==> src/rtl/io_port_responder.sv <==
// io_port_responder: decodes IO port IDs for INPUT/OUTPUT instructions.
// Each output port has a FIFO that an external consumer drains.
// Each input port has a one-entry mailbox that an external producer fills.
// io_busy stalls the pipeline while a strobed access cannot complete.
// Optional feature: define IO_PORT_STATUS_EN to make ID 8'hFF a read-only
// status port.

module io_out_fifo #(
  parameter int DEPTH = 4
) (
  input  logic       i_clk,
  input  logic       i_rst_n,
  input  logic       i_push,
  input  logic [7:0] i_data,
  input  logic       i_ready,
  output logic       o_valid,
  output logic [7:0] o_data,
  output logic       o_full
);
  localparam int AW = $clog2(DEPTH);

  logic [AW:0] r_wptr, r_rptr;
  logic [7:0]  r_mem [DEPTH];
  logic        w_pop, w_push;

  assign o_valid = (r_wptr != r_rptr);
  assign o_full  = (r_wptr[AW] != r_rptr[AW]) && (r_wptr[AW-1:0] == r_rptr[AW-1:0]);
  assign o_data  = r_mem[r_rptr[AW-1:0]];
  assign w_pop   = o_valid && i_ready;
  assign w_push  = i_push && !o_full;

  // Pointers carry all FIFO state, so reset only needs to clear them
  always_ff @(posedge i_clk or negedge i_rst_n) begin
    if (!i_rst_n) begin
      r_wptr <= '0;
      r_rptr <= '0;
    end else begin
      if (w_push) r_wptr <= r_wptr + 1'b1;
      if (w_pop)  r_rptr <= r_rptr + 1'b1;
    end
  end

  // Storage array; stale contents are harmless once pointers are equal
  always_ff @(posedge i_clk) begin
    if (w_push) r_mem[r_wptr[AW-1:0]] <= i_data;
  end
endmodule

module io_port_responder #(
  parameter int NUM_OUT_PORTS = 4,
  parameter int NUM_IN_PORTS  = 4,
  parameter int FIFO_DEPTH    = 4
) (
  input  logic                       i_clk,
  input  logic                       i_rst_n,
  input  logic [7:0]                 i_port_id,
  input  logic                       i_wr_strobe,
  input  logic [7:0]                 i_wr_data,
  input  logic                       i_rd_strobe,
  output logic                       o_io_busy,
  output logic [7:0]                 o_rd_data,
  output logic                       o_rd_valid,
  output logic                       o_err_unmapped,
  output logic [NUM_OUT_PORTS-1:0]   o_out_valid,
  output logic [8*NUM_OUT_PORTS-1:0] o_out_data,
  input  logic [NUM_OUT_PORTS-1:0]   i_out_ready,
  input  logic [NUM_IN_PORTS-1:0]    i_in_valid,
  input  logic [8*NUM_IN_PORTS-1:0]  i_in_data,
  output logic [NUM_IN_PORTS-1:0]    o_in_ready
);
  logic [NUM_OUT_PORTS-1:0]     w_wr_sel, w_fifo_full, w_push;
  logic [NUM_IN_PORTS-1:0]      w_rd_sel, w_cap, w_avail, w_pop_mb;
  logic [NUM_IN_PORTS-1:0]      r_mb_full, r_mb_hold;
  logic [NUM_IN_PORTS-1:0][7:0] r_mb_data;
  logic                         w_wr_block, w_rd_block, w_wr_acc, w_rd_acc;
  logic                         w_status_sel, w_unmapped;
  logic [7:0]                   w_rd_mux;
  logic [7:0]                   r_rd_data;
  logic                         r_rd_valid, r_err;

  for (genvar p = 0; p < NUM_OUT_PORTS; p++) begin : g_out
    assign w_wr_sel[p] = (i_port_id == 8'(p));
    assign w_push[p]   = w_wr_acc && w_wr_sel[p];
    io_out_fifo #(.DEPTH(FIFO_DEPTH)) u_fifo (
      .i_clk   (i_clk),
      .i_rst_n (i_rst_n),
      .i_push  (w_push[p]),
      .i_data  (i_wr_data),
      .i_ready (i_out_ready[p]),
      .o_valid (o_out_valid[p]),
      .o_data  (o_out_data[p*8 +: 8]),
      .o_full  (w_fifo_full[p])
    );
  end

  // A mailbox counts as readable when full or when it captures this edge,
  // so a stalled INPUT completes on the same edge the producer delivers.
  for (genvar p = 0; p < NUM_IN_PORTS; p++) begin : g_in
    assign w_rd_sel[p]   = (i_port_id == 8'(p));
    assign o_in_ready[p] = !r_mb_full[p] && !r_mb_hold[p];
    assign w_cap[p]      = i_in_valid[p] && o_in_ready[p];
    assign w_avail[p]    = r_mb_full[p] || w_cap[p];
    assign w_pop_mb[p]   = w_rd_acc && w_rd_sel[p];
  end

`ifdef IO_PORT_STATUS_EN
  localparam logic [7:0] STATUS_ID = 8'hFF;
  logic [7:0] w_status;
  assign w_status_sel = (i_port_id == STATUS_ID);
  for (genvar i = 0; i < 4; i++) begin : g_stat
    if (i < NUM_OUT_PORTS) begin : g_o
      assign w_status[4+i] = w_fifo_full[i];
    end else begin : g_o0
      assign w_status[4+i] = 1'b0;
    end
    if (i < NUM_IN_PORTS) begin : g_i
      assign w_status[i] = r_mb_full[i];
    end else begin : g_i0
      assign w_status[i] = 1'b0;
    end
  end
`else
  assign w_status_sel = 1'b0;
`endif

  // Stall on full FIFO (write) or empty mailbox (read); a pop in the same
  // cycle does not release a full FIFO, keeping busy off the ready path.
  assign w_wr_block = i_wr_strobe && |(w_wr_sel & w_fifo_full);
  assign w_rd_block = i_rd_strobe && |(w_rd_sel & ~w_avail);
  assign o_io_busy  = w_wr_block || w_rd_block;
  assign w_wr_acc   = i_wr_strobe && !o_io_busy;
  assign w_rd_acc   = i_rd_strobe && !o_io_busy;
  assign w_unmapped = !w_status_sel &&
                      ((w_wr_acc && !(|w_wr_sel)) || (w_rd_acc && !(|w_rd_sel)));

  // Read data source: mailbox, bypassed producer data, status, or zero
  always_comb begin
    w_rd_mux = 8'h00;
    for (int p = 0; p < NUM_IN_PORTS; p++) begin
      if (w_rd_sel[p]) w_rd_mux = r_mb_full[p] ? r_mb_data[p] : i_in_data[p*8 +: 8];
    end
`ifdef IO_PORT_STATUS_EN
    if (w_status_sel) w_rd_mux = w_status;
`endif
  end

  // Mailboxes. A bypassed read captures and consumes in one edge; the
  // mailbox then reports not-ready for one cycle, as if it had been full.
  always_ff @(posedge i_clk or negedge i_rst_n) begin
    if (!i_rst_n) begin
      r_mb_full <= '0;
      r_mb_hold <= '0;
      r_mb_data <= '0;
    end else begin
      for (int p = 0; p < NUM_IN_PORTS; p++) begin
        r_mb_hold[p] <= w_pop_mb[p] && !r_mb_full[p];
        if (w_pop_mb[p])   r_mb_full[p] <= 1'b0;
        else if (w_cap[p]) r_mb_full[p] <= 1'b1;
        if (w_cap[p])      r_mb_data[p] <= i_in_data[p*8 +: 8];
      end
    end
  end

  // INPUT result register, one-cycle valid pulse, sticky unmapped flag
  always_ff @(posedge i_clk or negedge i_rst_n) begin
    if (!i_rst_n) begin
      r_rd_data  <= 8'h00;
      r_rd_valid <= 1'b0;
      r_err      <= 1'b0;
    end else begin
      r_rd_valid <= w_rd_acc;
      if (w_rd_acc)   r_rd_data <= w_rd_mux;
      if (w_unmapped) r_err     <= 1'b1;
    end
  end

  assign o_rd_data      = r_rd_data;
  assign o_rd_valid     = r_rd_valid;
  assign o_err_unmapped = r_err;
endmodule

==> config.mk <==
export PLATFORM = ihp-sg13g2
export DESIGN_NAME = io_port_responder
export DESIGN_NICKNAME = d
export VERILOG_FILES = /design/src/rtl/io_port_responder.sv
export SDC_FILE = /design/constraint.sdc
export NUM_CORES = 1
export LEC_CHECK = 0
export BUFFER_PORTS_ARGS = -buffer_cell sg13g2_buf_2
export CAP_MARGIN = 0
export CORE_ASPECT_RATIO = 1.5
export CORE_MARGIN = 20
export CORE_UTILIZATION = 45
export DETAILED_ROUTE_END_ITERATION = 8
export GPL_TIMING_DRIVEN = 0
export PLACE_DENSITY = 0.66
export SYNTH_ARGS = -nofsm -noshare
export SYNTH_HDL_FRONTEND = slang
export SYNTH_HIERARCHICAL = 1
export SYNTH_SLANG_ARGS = --single-unit
==> constraint.sdc <==
create_clock -name i_clk -period 2.5 [get_ports i_clk]
set_input_delay 0.25 -clock i_clk [delete_from_list [all_inputs] [get_ports i_clk]]
set_output_delay 0.25 -clock i_clk [all_outputs]
set_load 0.05 [all_outputs]
### Word level (Yosys, flattened, before mapping)

Memory sizes are Yosys's and may differ from the RTL's.
Cells that the tools add are included.

| word-level totals | value |
|---|---|
| register bits after elaboration | 74 |
| RAM bits | 128 |
| input bits | 60 |
| output and inout port bits | 51 |
| memories kept | 4 |

Memory list:

| memory | words | bits a word | read ports | clocked after Yosys merged registers in | wr ports | RTL line | RTL |
|---|---|---|---|---|---|---|---|
| g_out[0].u_fifo.r_mem | 4 | 8 | 1 | 0 | 1 | 23 | `logic [7:0] r_mem [DEPTH];` |
| g_out[1].u_fifo.r_mem | 4 | 8 | 1 | 0 | 1 | 23 |  |
| g_out[2].u_fifo.r_mem | 4 | 8 | 1 | 0 | 1 | 23 |  |
| g_out[3].u_fifo.r_mem | 4 | 8 | 1 | 0 | 1 | 23 |  |

| operators by class | value |
|---|---|
| add/subtract/negate cells | 8 |
| eq/ne operators | 15 |
| multiplexer cells | 24 |
| bitwise operators | 3 |
| reductions and logical operators | 66 |

Operator list:

| cell | number |
|---|---|
| $mux 8 | 8 |
| $logic_and 1x1->1 | 38 |
| $add 3x1->3 const B | 8 |
| $eq 8x2->1 const B | 2 |
| $mux 1 | 16 |
| $logic_not 1->1 | 14 |
| $ne 3x3->1 | 4 |
| $reduce_or 4->1 | 3 |
| $and 4x4->4 | 2 |
| $eq 2x2->1 | 4 |
| $eq 8x1->1 const B | 1 |
| $logic_not 8->1 | 1 |
| $reduce_bool 2->1 | 4 |
| $logic_or 1x1->1 | 6 |
| $ne 1x1->1 | 4 |
| $not 4->4 | 1 |

### Depth between registers and ports, before layout

Gate-level depths: netlist (run 1).

| logic depth | value |
|---|---|
| depth in word-level cells | 15 |
| mapped depth | 12 |

### Modules after synthesis

The synthesis (run 1) kept the hierarchy.

Modules (own cells, without submodules):

| module | times used | cells an instance | area each (um^2) | seq. area each (um^2) |
|---|---|---|---|---|
| io_out_fifo | 4 | 116 | 3167.9 | 1861.6 |
| io_port_responder | 1 | 216 | 4722.1 | 2449.4 |

### Worst setup path before layout (run 1)

Ideal clock, no wire load.

| timing path | value |
|---|---|
| path kind | input to register |
| start point | input i_port_id[6] |
| end point | memory g_out[2].u_fifo.r_mem[3][0] |
| library setup time | 122 ps |
| arrival | 1701 ps |
| setup slack | 677 ps |
| cell stages on the path | 9 |
| path through | or4_1 > buf_4 > nor4_2 > inv_1 > nor3_1 > nand3_1 > nor2b_1 > buf_4 > mux2_1 |

| between the ends | value |
|---|---|
| word-level cells in the longest chain between the ends | 11 |

RTL lines:

| item | RTL line | RTL |
|---|---|---|
| start: declaration | 56 | `input logic [7:0] i_port_id,` |
| $eq 8x1->1, or another cell as far along | 82, 99 |  |
| $and 4x4->4, on equally long branches | 128, 129 |  |
| $reduce_or 4->1, on equally long branches | 128, 129 |  |
| $logic_and 1x1->1, on equally long branches | 128, 129 |  |
| $logic_or 1x1->1 | 130 | `assign o_io_busy = w_wr_block \|\| w_rd_block;` |
| $logic_not 1->1 | 131 | `assign w_wr_acc = i_wr_strobe && !o_io_busy;` |
| $logic_and 1x1->1 | 131 |  |
| $logic_and 1x1->1 * | 83 | `assign w_push[p] = w_wr_acc && w_wr_sel[p];` |
| net w_push[2] | 71 | `logic [NUM_OUT_PORTS-1:0] w_wr_sel, w_fifo_full, w_push;` |
| $logic_and 1x1->1 * | 30 | `assign w_push = i_push && !o_full;` |
| $mux 1 * | 45 | `if (w_push) r_mem[r_wptr[AW-1:0]] <= i_data;` |
| $mux 1 (implied by the code) * | 45 |  |
| end: declaration | 23 |  |

Mark *: on every way through the listed nets, which the timed path passes. The rest lies on a longest branch.

### Final worst setup path (run 1)

| timing path | value |
|---|---|
| start point | register g_out[2].u_fifo.r_wptr[0] |
| end point | memory g_out[2].u_fifo.r_mem[3][6] |

| between the ends | value |
|---|---|
| word-level cells in the longest chain between the ends | 12 |

RTL lines:

| item | RTL line | RTL |
|---|---|---|
| start: declaration | 22 | `logic [AW:0] r_wptr, r_rptr;` |
| start signal: assignment | 38 | `if (w_push) r_wptr <= r_wptr + 1'b1;` |
| $eq 2x2->1 | 27 | `assign o_full = (r_wptr[AW] != r_rptr[AW]) && (r_wptr[AW-1:0] == r_rptr[AW-1:0]);` |
| $logic_and 1x1->1 | 27 |  |
| net w_fifo_full[2] | 71 |  |
| $and 4x4->4 | 128 | `assign w_wr_block = i_wr_strobe && \|(w_wr_sel & w_fifo_full);` |
| $reduce_or 4->1 | 128 |  |
| $logic_and 1x1->1 | 128 |  |
| $logic_or 1x1->1 | 130 |  |
| $logic_not 1->1 | 131 |  |
| $logic_and 1x1->1 | 131 |  |
| $logic_and 1x1->1 | 83 |  |
| net w_push[2] | 71 |  |
| $logic_and 1x1->1 | 30 |  |
| $mux 1 | 45 |  |
| $mux 1 (implied by the code) | 45 |  |

The timed path passes the listed nets, and every way through them passes these cells.

==> results of run 1 <==
-- cells by family (layout without fill, tap and decap cells) --
logic type | count (synthesis) | after routing
DFF | 202 | 202
AOI/OAI and AO/OA | 25 | 25
xor gates and xnor gates | 36 | 36
buffers and inverters | 57 | 245
and+or+nand+nor | 123 | 123
other | 4 | 128
muxes | 233 | 233
-- worst paths after layout --
path	start	to
hold reg to reg	g_out[0].u_fifo/r_mem[3][0]$_DFFE_PP_	g_out[0].u_fifo/r_mem[3][0]$_DFFE_PP_
setup reg to reg	g_out[2].u_fifo/r_wptr[0]$_DFFE_PN0P_	g_out[2].u_fifo/r_mem[3][6]$_DFFE_PP_
max in group asynchronous	i_rst_n	r_mb_data[0]$_DFFE_PN0P_
hold / removal	i_out_ready[2]	g_out[2].u_fifo/r_rptr[0]$_DFFE_PN0P_
setup / recovery	g_out[2].u_fifo/r_wptr[0]$_DFFE_PN0P_	g_out[2].u_fifo/r_mem[3][6]$_DFFE_PP_
min in group asynchronous	i_rst_n	g_out[2].u_fifo/r_wptr[0]$_DFFE_PN0P_
-- synthesized netlist by cell type, types with 2 or more instances --
cell      number  share of area (%)
nor4_2         4               0.50
mux2_1       197                 21
and4_1         4               0.33
nand3_1       20                1.0
mux4_1        33                7.2
nand4_1       13               0.81
xor2_1         4               0.33
nand2b_1       3               0.16
or3_1          4               0.29
nand2_1       26                1.1
and2_1         8               0.42
or2_1          2               0.10
dfrbpq_1     202                 57
a21oi_1        3               0.16
buf_1         12               0.50
or4_1          2               0.17
buf_8          6               0.81
buf_4         17                1.4
xnor2_1       32                2.7
mux2_2         3               0.34
nor3_1        14               0.73
tiehi          4               0.17
nor2b_1        7               0.37
inv_1         19               0.59
a22oi_1       20                1.2
nor2_1        12               0.50
-- registers in the layout, summed over array words and instances, names as in the netlist --
signal	count
g_out.u_fifo/r_mem	128
g_out.u_fifo/r_rptr	12
g_out.u_fifo/r_wptr	12
o_err_unmapped	1
o_rd_data	8
o_rd_valid	1
r_mb_data	32
r_mb_full	4
r_mb_hold	4
-- worst min-delay path, stage by stage --
cell	delay [ps]
buf_2	70
nand2_1	40
xnor2_1	50
-- metrics by stage --
| stage | std cells | utilization, % | hold WS, ps | cell area [um2] | setup slack, ps |
|---|---|---|---|---|---|
| floorplan | 804 | - | 299 | 18300 | 677 |
| global placement | 913 | 51.3 | 297 | 19300 | 65.6 |
| detailed placement | 958 | 52.2 | 306 | 19600 | 65.0 |
| CTS | 992 | 56.0 | 124 | 21000 | 258 |
| global route | 992 | 56.0 | 123 | 21000 | 40.9 |
| finish | 992 | 56.0 | 147 | 21000 | 253 |
-- where the power goes --
group | total, uW | internal (uW) | switching [uW]
Combinational | 1460 | 858 | 599
Clock | 2770 | 1820 | 946
Sequential | 4690 | 4610 | 80.6
Total | 8920 | 7290 | 1630
-- layer usage --
layer,routed length (um),GRT usage (%),up-vias
Metal3,14300,12.0,40
Metal1,-,-,3176
Metal4,241,0,0
Metal5,0,0,-
Metal2,17500,19.2,2784
-- final cells by class --
cell class,count,area [um2],area share (%)
flip-flops and latches,202,9900,47.0
multi-input cells,417,6860,32.6
clock buffers,34,1430,6.81
repair buffers,154,1320,6.25
tie cells,128,929,4.41
plain buffers,36,484,2.30
inverters,21,122,0.578
==> summary.md, run 1 <==
| Metric | Value |
|---|---|
| Die area | 56,300 um2 |
| Crit start category | flop |
| GRT Total Usage | 7.62% |
| Crit-path slowest cell | nor3_1 |
| Post-CTS Setup Bufs | 0 |
| WL final | 32,000 um |
| Slew @ Worst Pin | 457 ps |
| Core area | 37,600 um2 |
| Final nets | 1,051 |
| Setup violators final | 0 |
| Well Taps | 0 |
| Post_cts resized | 0 |
| Post-synthesis simple-gate area fraction | 6.80% |
| Status | completed |
| WP buf/inv | 2 |
| Avg Cell Area, Syn | 25.6 um2 |
| Worst-case reg-to-reg path depth | 11 |
| Reg-to-reg slack, setup | 250 ps |
| Global-route wire length before repair | 48,500 um |
| Total of max-cap violations | 0 |
| Hold Fails Final Rpt | 0 |
| Critical path's most frequent cell | nand3_1 |
| Compound-Gate Fraction of Synth Area | 1.53% |
| Leakage | 1.17 uW |
| Hold path depth | 3 |
| Most frequent cells in the layout | dfrbpq_1, mux2_1, tiehi |
| Vias/cell | 6.05 |
| Crit path max-delay family | simple AND/OR/NAND/NOR gates |
| Crit Path Category | reg2reg |
| Routability congestion estimate | 0.500 |
| Worst vdd ir | 0.00339 V |
| Final min period | 2250 ps |
| Synth warn | 7 |
| Share of post-route cells with drive strength above 1 | 18.0% |
| Row count | 62 |
| Top Ports | 111 |
| DRC | 0 |
| N_diodes | 0 |
| Worst EP arrival | 2420 ps |
| Max-fanout violation count | 0 |
| Fmax | 0.445 GHz |
| Post-synthesis sequential area ratio | 56.9% |
| Fin crit share | 89.9% |
| Inserted Clock Buffers | 31 |
| Synthesized cell area | 17,400 um2 |
| Seq cells post-synth | 202 |
| Vias in the first global route | 6,614 |
| Critical Path Max Stage Delay | 390 ps |
| Commonest non-fill, non-tap cell in the layout | dfrbpq_1 |
| Grt total ovfl | 0 |
| P&R area growth vs syn | 21.0% |
| CTS max path bufs | 3 |
| DRT Pass-1 Iters | 4 |
| CTS hold repair buffers | 0 |
| Wirelength per Cell | 32.3 um |
| Hold Crit Class | in2reg |
| Max_slew headroom | 81.8% |
| Dpl hpwl | 24,300 um |
| Yosys cell types | 35 |
| Synth Instances | 680 |
| RSZ-0062 raised after global routing | false |
| H-tree Lvls | 2 |
| Fillers | 1,914 |
| Die height | 281 um |
| Crit path depth | 11 |
| Setup crit end kind | flop |
| Post-synthesis mux area share | 28.1% |
| Root Buffer | buf_8 |
| Setup_tns | 0 ps |
| Largest net degree at the start of global routing | 9 |
| DR vias | 6,000 |
| DIE WIDTH | 201 um |
| Power Density | 424 nW/um2 |
| Worst-Skew Late Latency | 300 ps |
| Clock Skews | 3.58 ps |
| Ys flop type | dfrbpq_1 |
| Crit Path Max Fanout | 8 |
| Crit-path cells | xnor2_1 -> nand3_1 -> inv_1 -> mux4_1 -> and3_2 -> nand2b_1 -> nor3_1 -> nand3_1 -> nor2b_1 -> buf_4 -> mux2_1 |
| CTS tree | done |
| CTS clk-pin slew, worst paths | 30 ps |
| Initial antenna violation count | 0 |
| Clock tree sinks | 202 |
| Detail Route Antenna Nets | 0 |
| Final Slew Violations | 0 |
| Worst path required time | 2680 ps |
| Xor/xnor share of the synthesized area | 3.00% |
| Largest family of logic cells by synthesized area | multiplexers |
| Initial core utilization | 46.3% |
| Pwr Total | 8920 uW |
| Initial detailed-routing violation count | 258 |
| Port bufs | 109 |
No activity file was read; power rests on OpenSTA's default activity.
==> inputs of run 2 (changes only) <==
--- a/config.mk
+++ b/config.mk
@@ -8,11 +8,11 @@
 export BUFFER_PORTS_ARGS = -buffer_cell sg13g2_buf_2
 export CAP_MARGIN = 0
 export CORE_ASPECT_RATIO = 1.5
-export CORE_MARGIN = 20
-export CORE_UTILIZATION = 45
+export CORE_MARGIN = 24
+export CORE_UTILIZATION = 55
 export DETAILED_ROUTE_END_ITERATION = 8
 export GPL_TIMING_DRIVEN = 0
-export PLACE_DENSITY = 0.66
+export PLACE_DENSITY = 0.78
 export SYNTH_ARGS = -nofsm -noshare
 export SYNTH_HDL_FRONTEND = slang
 export SYNTH_HIERARCHICAL = 1
==> summary.md, run 2 (synthesis results as in run 1) <==
| Metric | Value |
|---|---|
| Slew @ Worst Pin | 430 ps (-26.5 ps) |
| Vias in the first global route | 6,471 (-2.2%) |
| Power Density | 422 nW/um2 (-0.41%) |
| Post-CTS Setup Bufs | 0 (unchanged) |
| Crit Path Max Fanout | 8 (unchanged) |
| DR vias | 5,949 (-0.85%) |
| Core area | 30,700 um2 (-18%) |
| Post_cts resized | 0 (unchanged) |
| Vias/cell | 6.00 (-0.75%) |
| Fillers | 1,301 (-32%) |
| Setup crit end kind | flop |
| RSZ-0062 raised after global routing | false |
| Worst setup margin | 226 ps (-27.3 ps) |
| Crit start category | flop |
| Worst EP arrival | 2450 ps (+30 ps) |
| Top Ports | 111 (unchanged) |
| DRC | 0 (unchanged) |
| Row count | 56 (-9.7%) |
| Commonest non-fill, non-tap cell in the layout | dfrbpq_1 |
| Max-fanout violation count | 0 (unchanged) |
| DRT Pass-1 Iters | 4 (unchanged) |
| Leakage | 0.759 uW (-35%) |
| Well Taps | 0 (unchanged) |
| Pint | 7280 uW (about the same) |
| Global-route wire length before repair | 46,700 um (-3.7%) |
| DIE WIDTH | 193 um (-3.7%) |
| Initial core utilization | 56.7% (+10 points) |
| Die height | 266 um (-5.3%) |
| Die area | 51,400 um2 (-8.8%) |
| WL final | 31,200 um (-2.7%) |
| Fin crit share | 91.0% (+1.1 points) |
| Inserted Clock Buffers | 31 (unchanged) |
| Status | completed |
| Setup_tns | 0 ps (unchanged) |
| Detail Route Antenna Nets | 0 (unchanged) |
| Worst path required time | 2670 ps (about the same) |
| Setup violators final | 0 (unchanged) |
| Max reg flops | 128 (unchanged) |
| Gate power share | 16.2% (about the same) |
| Max_slew headroom | 82.8% (+1.1 points) |
| Initial antenna violation count | 0 (unchanged) |
| Port bufs | 109 (unchanged) |
| Fmax | 0.440 GHz (-1.2%) |
| Root Buffer | buf_8 |
| Total of max-cap violations | 0 (unchanged) |
| Wirelength per Cell | 31.5 um (-2.6%) |
| Clock tree sinks | 202 (unchanged) |
| Seq pwr share | 52.8% (+0.2 points) |
| Switching power | 1590 uW (-2.0%) |
| Final Slew Violations | 0 (unchanged) |
| Hold_ws | 146 ps (-1.20 ps) |
| DP Worst Slack | 122 ps (+57.1 ps) |
| Hold Crit Class | in2reg |
| N_diodes | 0 (unchanged) |
| Grt total ovfl | 0 (unchanged) |
| Initial detailed-routing violation count | 253 (-1.9%) |
| Clock Skews | 6.10 ps (+2.51 ps) |
| P&R area growth vs syn | 21.0% (unchanged) |
| Switching Fraction | 18.0% (-0.28 points) |
| Routability congestion estimate | 0.541 (+8.2%) |
| Final nets | 1,050 (-0.095%) |
| Most frequent cells in the layout | dfrbpq_1, mux2_1, tiehi |
| Clock power frac | 31.0% (about the same) |
| H-tree Lvls | 2 (unchanged) |
| Crit Path Category | reg2reg |
| Pwr Total | 8880 uW (-0.41%) |
| GRT Total Usage | 8.02% (+0.39 points) |
| Share of post-route cells with drive strength above 1 | 18.2% (+0.12 points) |
| Hold Fails Final Rpt | 0 (unchanged) |
| CTS hold repair buffers | 0 (unchanged) |
| CTS tree | done |
| Final core utilization | 68.6% (+13 points) |
| Dpl hpwl | 24,000 um (-1.1%) |
| CTS max path bufs | 3 (unchanged) |
| Final min period | 2270 ps (+27.3 ps) |
| Worst vdd ir | 0.00644 V (+90%) |
| Largest net degree at the start of global routing | 9 (unchanged) |
| Worst-Skew Late Latency | 290 ps (about the same) |
| CTS clk-pin slew, worst paths | 30 ps (about the same) |
==> run 2: changes by cell type in the layout (fill, tap and decap cells not counted), sizes merged <==
cell  delta
buf      -1
==> run 2: metal layers <==
metal   wire length [um]  global-route usage (%)
Metal2             17500                    21.0
Metal3             13300                    12.0
Metal4               334                       0
Metal5                 4                       0
==> run 2: area by class of cell <==
class / count / area [um2] / area share, %
Timing Repair Buffer: 153 / 1310 / 6.22
Sequential cell: 202 / 9900 / 47.0
Inverter: 21 / 122 / 0.578
Multi-Input combinational cell: 417 / 6870 / 32.7
Clock buffer: 34 / 1430 / 6.81
Tie cell: 128 / 929 / 4.41
Buffer: 36 / 484 / 2.30
==> run 2: worst paths after layout <==
| path | from | endpoint | slack [ps] | cells past startpoint |
|---|---|---|---|---|
| worst max-delay path | g_out[0].u_fifo/r_wptr[0]$_DFFE_PN0P_ | g_out[2].u_fifo/r_mem[3][7]$_DFFE_PP_ | 230 | 11 |
| worst max register to register | g_out[0].u_fifo/r_wptr[0]$_DFFE_PN0P_ | g_out[2].u_fifo/r_mem[3][7]$_DFFE_PP_ | 230 | 11 |
| max in group asynchronous | i_rst_n | o_rd_data[3]$_DFFE_PN0P_ | 1210 | 5 |
| min in group asynchronous | i_rst_n | r_mb_data[31]$_DFFE_PN0P_ | 420 | 2 |
| worst min register to register | o_err_unmapped$_DFFE_PN0P_ | o_err_unmapped$_DFFE_PN0P_ | 310 | 1 |
| worst min-delay path | i_port_id[0] | r_mb_hold[1]$_DFF_PN0_ | 150 | 3 |
==> run 2: critical path, stage by stage, from the launching register on <==
cell and delay, ps:
dfrbpq_1 240, xnor2_1 150, nand3_1 160, inv_1 90, mux4_1 190, and3_2 100, nand2b_1 170, nor3_1 380
nand3_1 250, nor2b_1 100, buf_4 160, mux2_1 170
==> run 2: stage by stage <==
step	area, um2	instances
2_1_floorplan	18300	804
3_3_place_gp	19300	913
3_5_place_dp	19600	957
4_1_cts	21000	991
5_1_grt	21000	991
6_report	21000	991
==> run 2: power by group through the flow <==
stage | sequential, uW | combinational [uW] | clock [uW]
after floorplan | 4710 | 1160 | 0
after detailed placement | 4730 | 1440 | 0
final | 4690 | 1440 | 2750
after CTS | 4690 | 1450 | 2770
after global routing | 4700 | 1530 | 2870
after global placement | 4720 | 1410 | 0
==> inputs of run 3 (changes only) <==
--- a/config.mk
+++ b/config.mk
@@ -15,5 +15,4 @@
 export PLACE_DENSITY = 0.78
 export SYNTH_ARGS = -nofsm -noshare
 export SYNTH_HDL_FRONTEND = slang
-export SYNTH_HIERARCHICAL = 1
 export SYNTH_SLANG_ARGS = --single-unit
==> summary.md, run 3 <==
| Metric | Value |
|---|---|
| Status | completed |
| Max reg flops | 128 (unchanged) |
| Avg Cell Area, Syn | 25.0 um2 (-2.3%) |
| Seq cells post-synth | 202 (unchanged) |
| Grt total ovfl | 0 (unchanged) |
| Yosys cell types | 35 (unchanged) |
| Ys flop type | dfrbpq_1 |
| Die height | 267 um (+0.54%) |
| Worst EP arrival | 2000 ps (-450 ps) |
| Crit start category | input pin |
| Final Slew Violations | 0 (unchanged) |
| Fmax | 0.545 GHz (+24%) |
| Largest net degree at the start of global routing | 9 (unchanged) |
| Commonest non-fill, non-tap cell in the layout | dfrbpq_1 |
| Port bufs | 99 (-9.2%) |
| Synth cell count leaders | dfrbpq_1, mux2_1, buf_1, mux4_1, nand2_1 |
| Hold Crit Class | in2reg |
| Core area | 31,400 um2 (+2.5%) |
| Crit Path Category | in2reg |
| Max-fanout violation count | 0 (unchanged) |
| Die area | 51,900 um2 (+1.0%) |
| Post-CTS Setup Bufs | 0 (unchanged) |
| Top-area cell type share of the netlist area | 56.1% (-0.75 points) |
| Setup crit end kind | flop |
| Top Ports | 111 (unchanged) |
| RSZ-0062 raised after global routing | false |
| Worst path required time | 2670 ps (about the same) |
| WL final | 31,800 um (+1.9%) |
| N_diodes | 0 (unchanged) |
| Clock tree sinks | 202 (unchanged) |
| Synth warn | 1 (-6) |
| CTS tree | done |
| Final std cells w/o fill | 1,013 (+2.2%) |
| Compound-Gate Fraction of Synth Area | 2.03% (+0.50 points) |
| Synth Instances | 705 (+3.7%) |
| Vias in the first global route | 6,706 (+3.6%) |
| Well Taps | 0 (unchanged) |
| Total of max-cap violations | 0 (unchanged) |
| Inserted Clock Buffers | 31 (unchanged) |
| CTS clk-pin slew, worst paths | 30 ps (about the same) |
| Synth area leaders | dfrbpq_1, mux2_1, mux4_1 |
| Wirelength per Cell | 31.4 um (-0.35%) |
| Vias/cell | 5.96 (-0.79%) |
| Post-synthesis sequential area ratio | 56.1% (-0.75 points) |
| Top-count cell post-synth | dfrbpq_1 |
| Post_cts resized | 0 (unchanged) |
| Clock Skews | 9.13 ps (+3.03 ps) |
| CTS hold repair buffers | 0 (unchanged) |
| Row count | 57 (+1.8%) |
| Worst vdd ir | 0.00646 V (+0.37%) |
| Post-synthesis simple-gate area fraction | 6.00% (-0.80 points) |
| Final nets | 1,072 (+2.1%) |
| Worst-Skew Late Latency | 300 ps (about the same) |
| DRC | 0 (unchanged) |
| Fin crit share | 73.4% (-18 points) |
| Hold Fails Final Rpt | 0 (unchanged) |
| Setup violators final | 0 (unchanged) |
| P&R area growth vs syn | 20.4% |
| Post-synthesis mux area share | 28.0% (-0.11 points) |
| Synthesized cell area | 17,600 um2 (+1.3%) |
| Xor/xnor share of the synthesized area | 2.88% (-0.12 points) |
| Final min period | 1830 ps (-440 ps) |
| Most frequent cells in the layout | dfrbpq_1, mux2_1, tiehi |
| Routability congestion estimate | 0.543 (+0.41%) |
| CTS max path bufs | 3 (unchanged) |
| DIE WIDTH | 194 um (+0.50%) |
| Leakage | 0.791 uW (+4.2%) |
| Initial core utilization | 56.1% (-0.63 points) |
| Largest family of logic cells by synthesized area | multiplexers |
| GRT Total Usage | 8.12% (+0.10 points) |
| Leading area contributor after synthesis | dfrbpq_1 |
| Initial detailed-routing violation count | 308 (+22%) |
| Root Buffer | buf_8 |
| Crit Path Max Fanout | 8 (unchanged) |
| Initial antenna violation count | 0 (unchanged) |
| Global-route wire length before repair | 48,100 um (+3.0%) |
| DRT Pass-1 Iters | 4 (unchanged) |
| Max_slew headroom | 85.9% (+3.1 points) |
| Share of post-route cells with drive strength above 1 | 18.4% (+0.20 points) |
| Slew @ Worst Pin | 353 ps (-77.7 ps) |
| Dpl hpwl | 24,700 um (+2.7%) |
| H-tree Lvls | 2 (unchanged) |
| Placed insts | 979 (+2.3%) |
| Pwr Total | 8910 uW (+0.30%) |
| Power Density | 420 nW/um2 (-0.56%) |
| Detail Route Antenna Nets | 0 (unchanged) |
| DR vias | 6,033 (+1.4%) |
| Setup_tns | 0 ps (unchanged) |
run 3: cell count changes after synthesis, moves of 8 or more:
cell,delta
buf_1,+28
xnor2_1,-12
a22oi_1,-11
a21oi_1,+8
buf_2,+11
xor2_1,+11
run 3: report_power, final:
group          internal, uW  switching (uW)
clock network          1820             938
registers              4630            68.1
logic                   849             597
total                  7300            1600
run 3: metal layers:
| layer | GRT usage [%] | vias up | part of all wire [%] | routed length (um) |
|---|---|---|---|---|
| Metal5 | 0 | - | 0.022 | 7 |
| Metal4 | 0 | 3 | 2.2 | 709 |
| Metal3 | 12.3 | 107 | 42 | 13200 |
| Metal2 | 21.0 | 2728 | 56 | 17800 |
| Metal1 | - | 3195 | - | - |
run 3: stage by stage:
step | area [um2] | hold slack [ps] | utilization [%] | setup WS (ps)
after floorplan | 18500 | 266 | - | 1100
after global placement | 19400 | 276 | 61.8 | 829
after detailed placement | 19800 | 281 | 63.0 | 386
after CTS | 21200 | 135 | 67.5 | 636
after global routing | 21200 | 128 | 67.5 | 543
final | 21200 | 155 | 67.5 | 665
run 3: area by class of cell:
class | instances | area [um2]
tie cells | 128 | 929
fillers | 1412 | 10200
flip-flops and latches | 202 | 9900
multi-input cells | 414 | 6860
inverters | 15 | 99.8
repair buffers | 147 | 1250
plain buffers | 73 | 762
clock buffers | 34 | 1430
run 3: worst paths after layout:
| check | from | to | slack, ps | depth (start not counted) |
|---|---|---|---|---|
| min reg2reg | g_out[3].u_fifo.r_wptr[2]$_DFFE_PN0P_ | g_out[3].u_fifo.r_wptr[2]$_DFFE_PN0P_ | 280 | 1 |
| max | i_port_id[0] | g_out[2].u_fifo.r_mem[3][4]$_DFFE_PP_ | 670 | 13 |
| max in group asynchronous | i_rst_n | o_rd_data[6]$_DFFE_PN0P_ | 1600 | 5 |
| min | i_in_data[27] | r_mb_data[27]$_DFFE_PN0P_ | 160 | 2 |
| max reg2reg | g_out[0].u_fifo.r_wptr[0]$_DFFE_PN0P_ | o_rd_data[5]$_DFFE_PN0P_ | 760 | 11 |
| min in group asynchronous | i_rst_n | r_mb_hold[1]$_DFF_PN0_ | 410 | 3 |
run 3: kinds of logic (layout without fill, tap and decap cells):
| group | Yosys count | after routing |
|---|---|---|
| muxes | 234 | 234 |
| DFF | 202 | 202 |
| and+or+nand+nor | 111 | 111 |
| buffers and inverters | 88 | 269 |
| xor gates and xnor gates | 35 | 35 |
| AOI/OAI and AO/OA | 34 | 34 |
| other | 1 | 128 |
run 3: worst max-delay path, cell delays in order:
cell,delay (ps)
buf_2,60
buf_1,180
inv_4,60
buf_1,200
nor2_1,100
a22oi_1,90
buf_2,120
nand3_1,90
buf_4,120
nor4_2,140
buf_4,130
buf_1,240
mux2_1,220
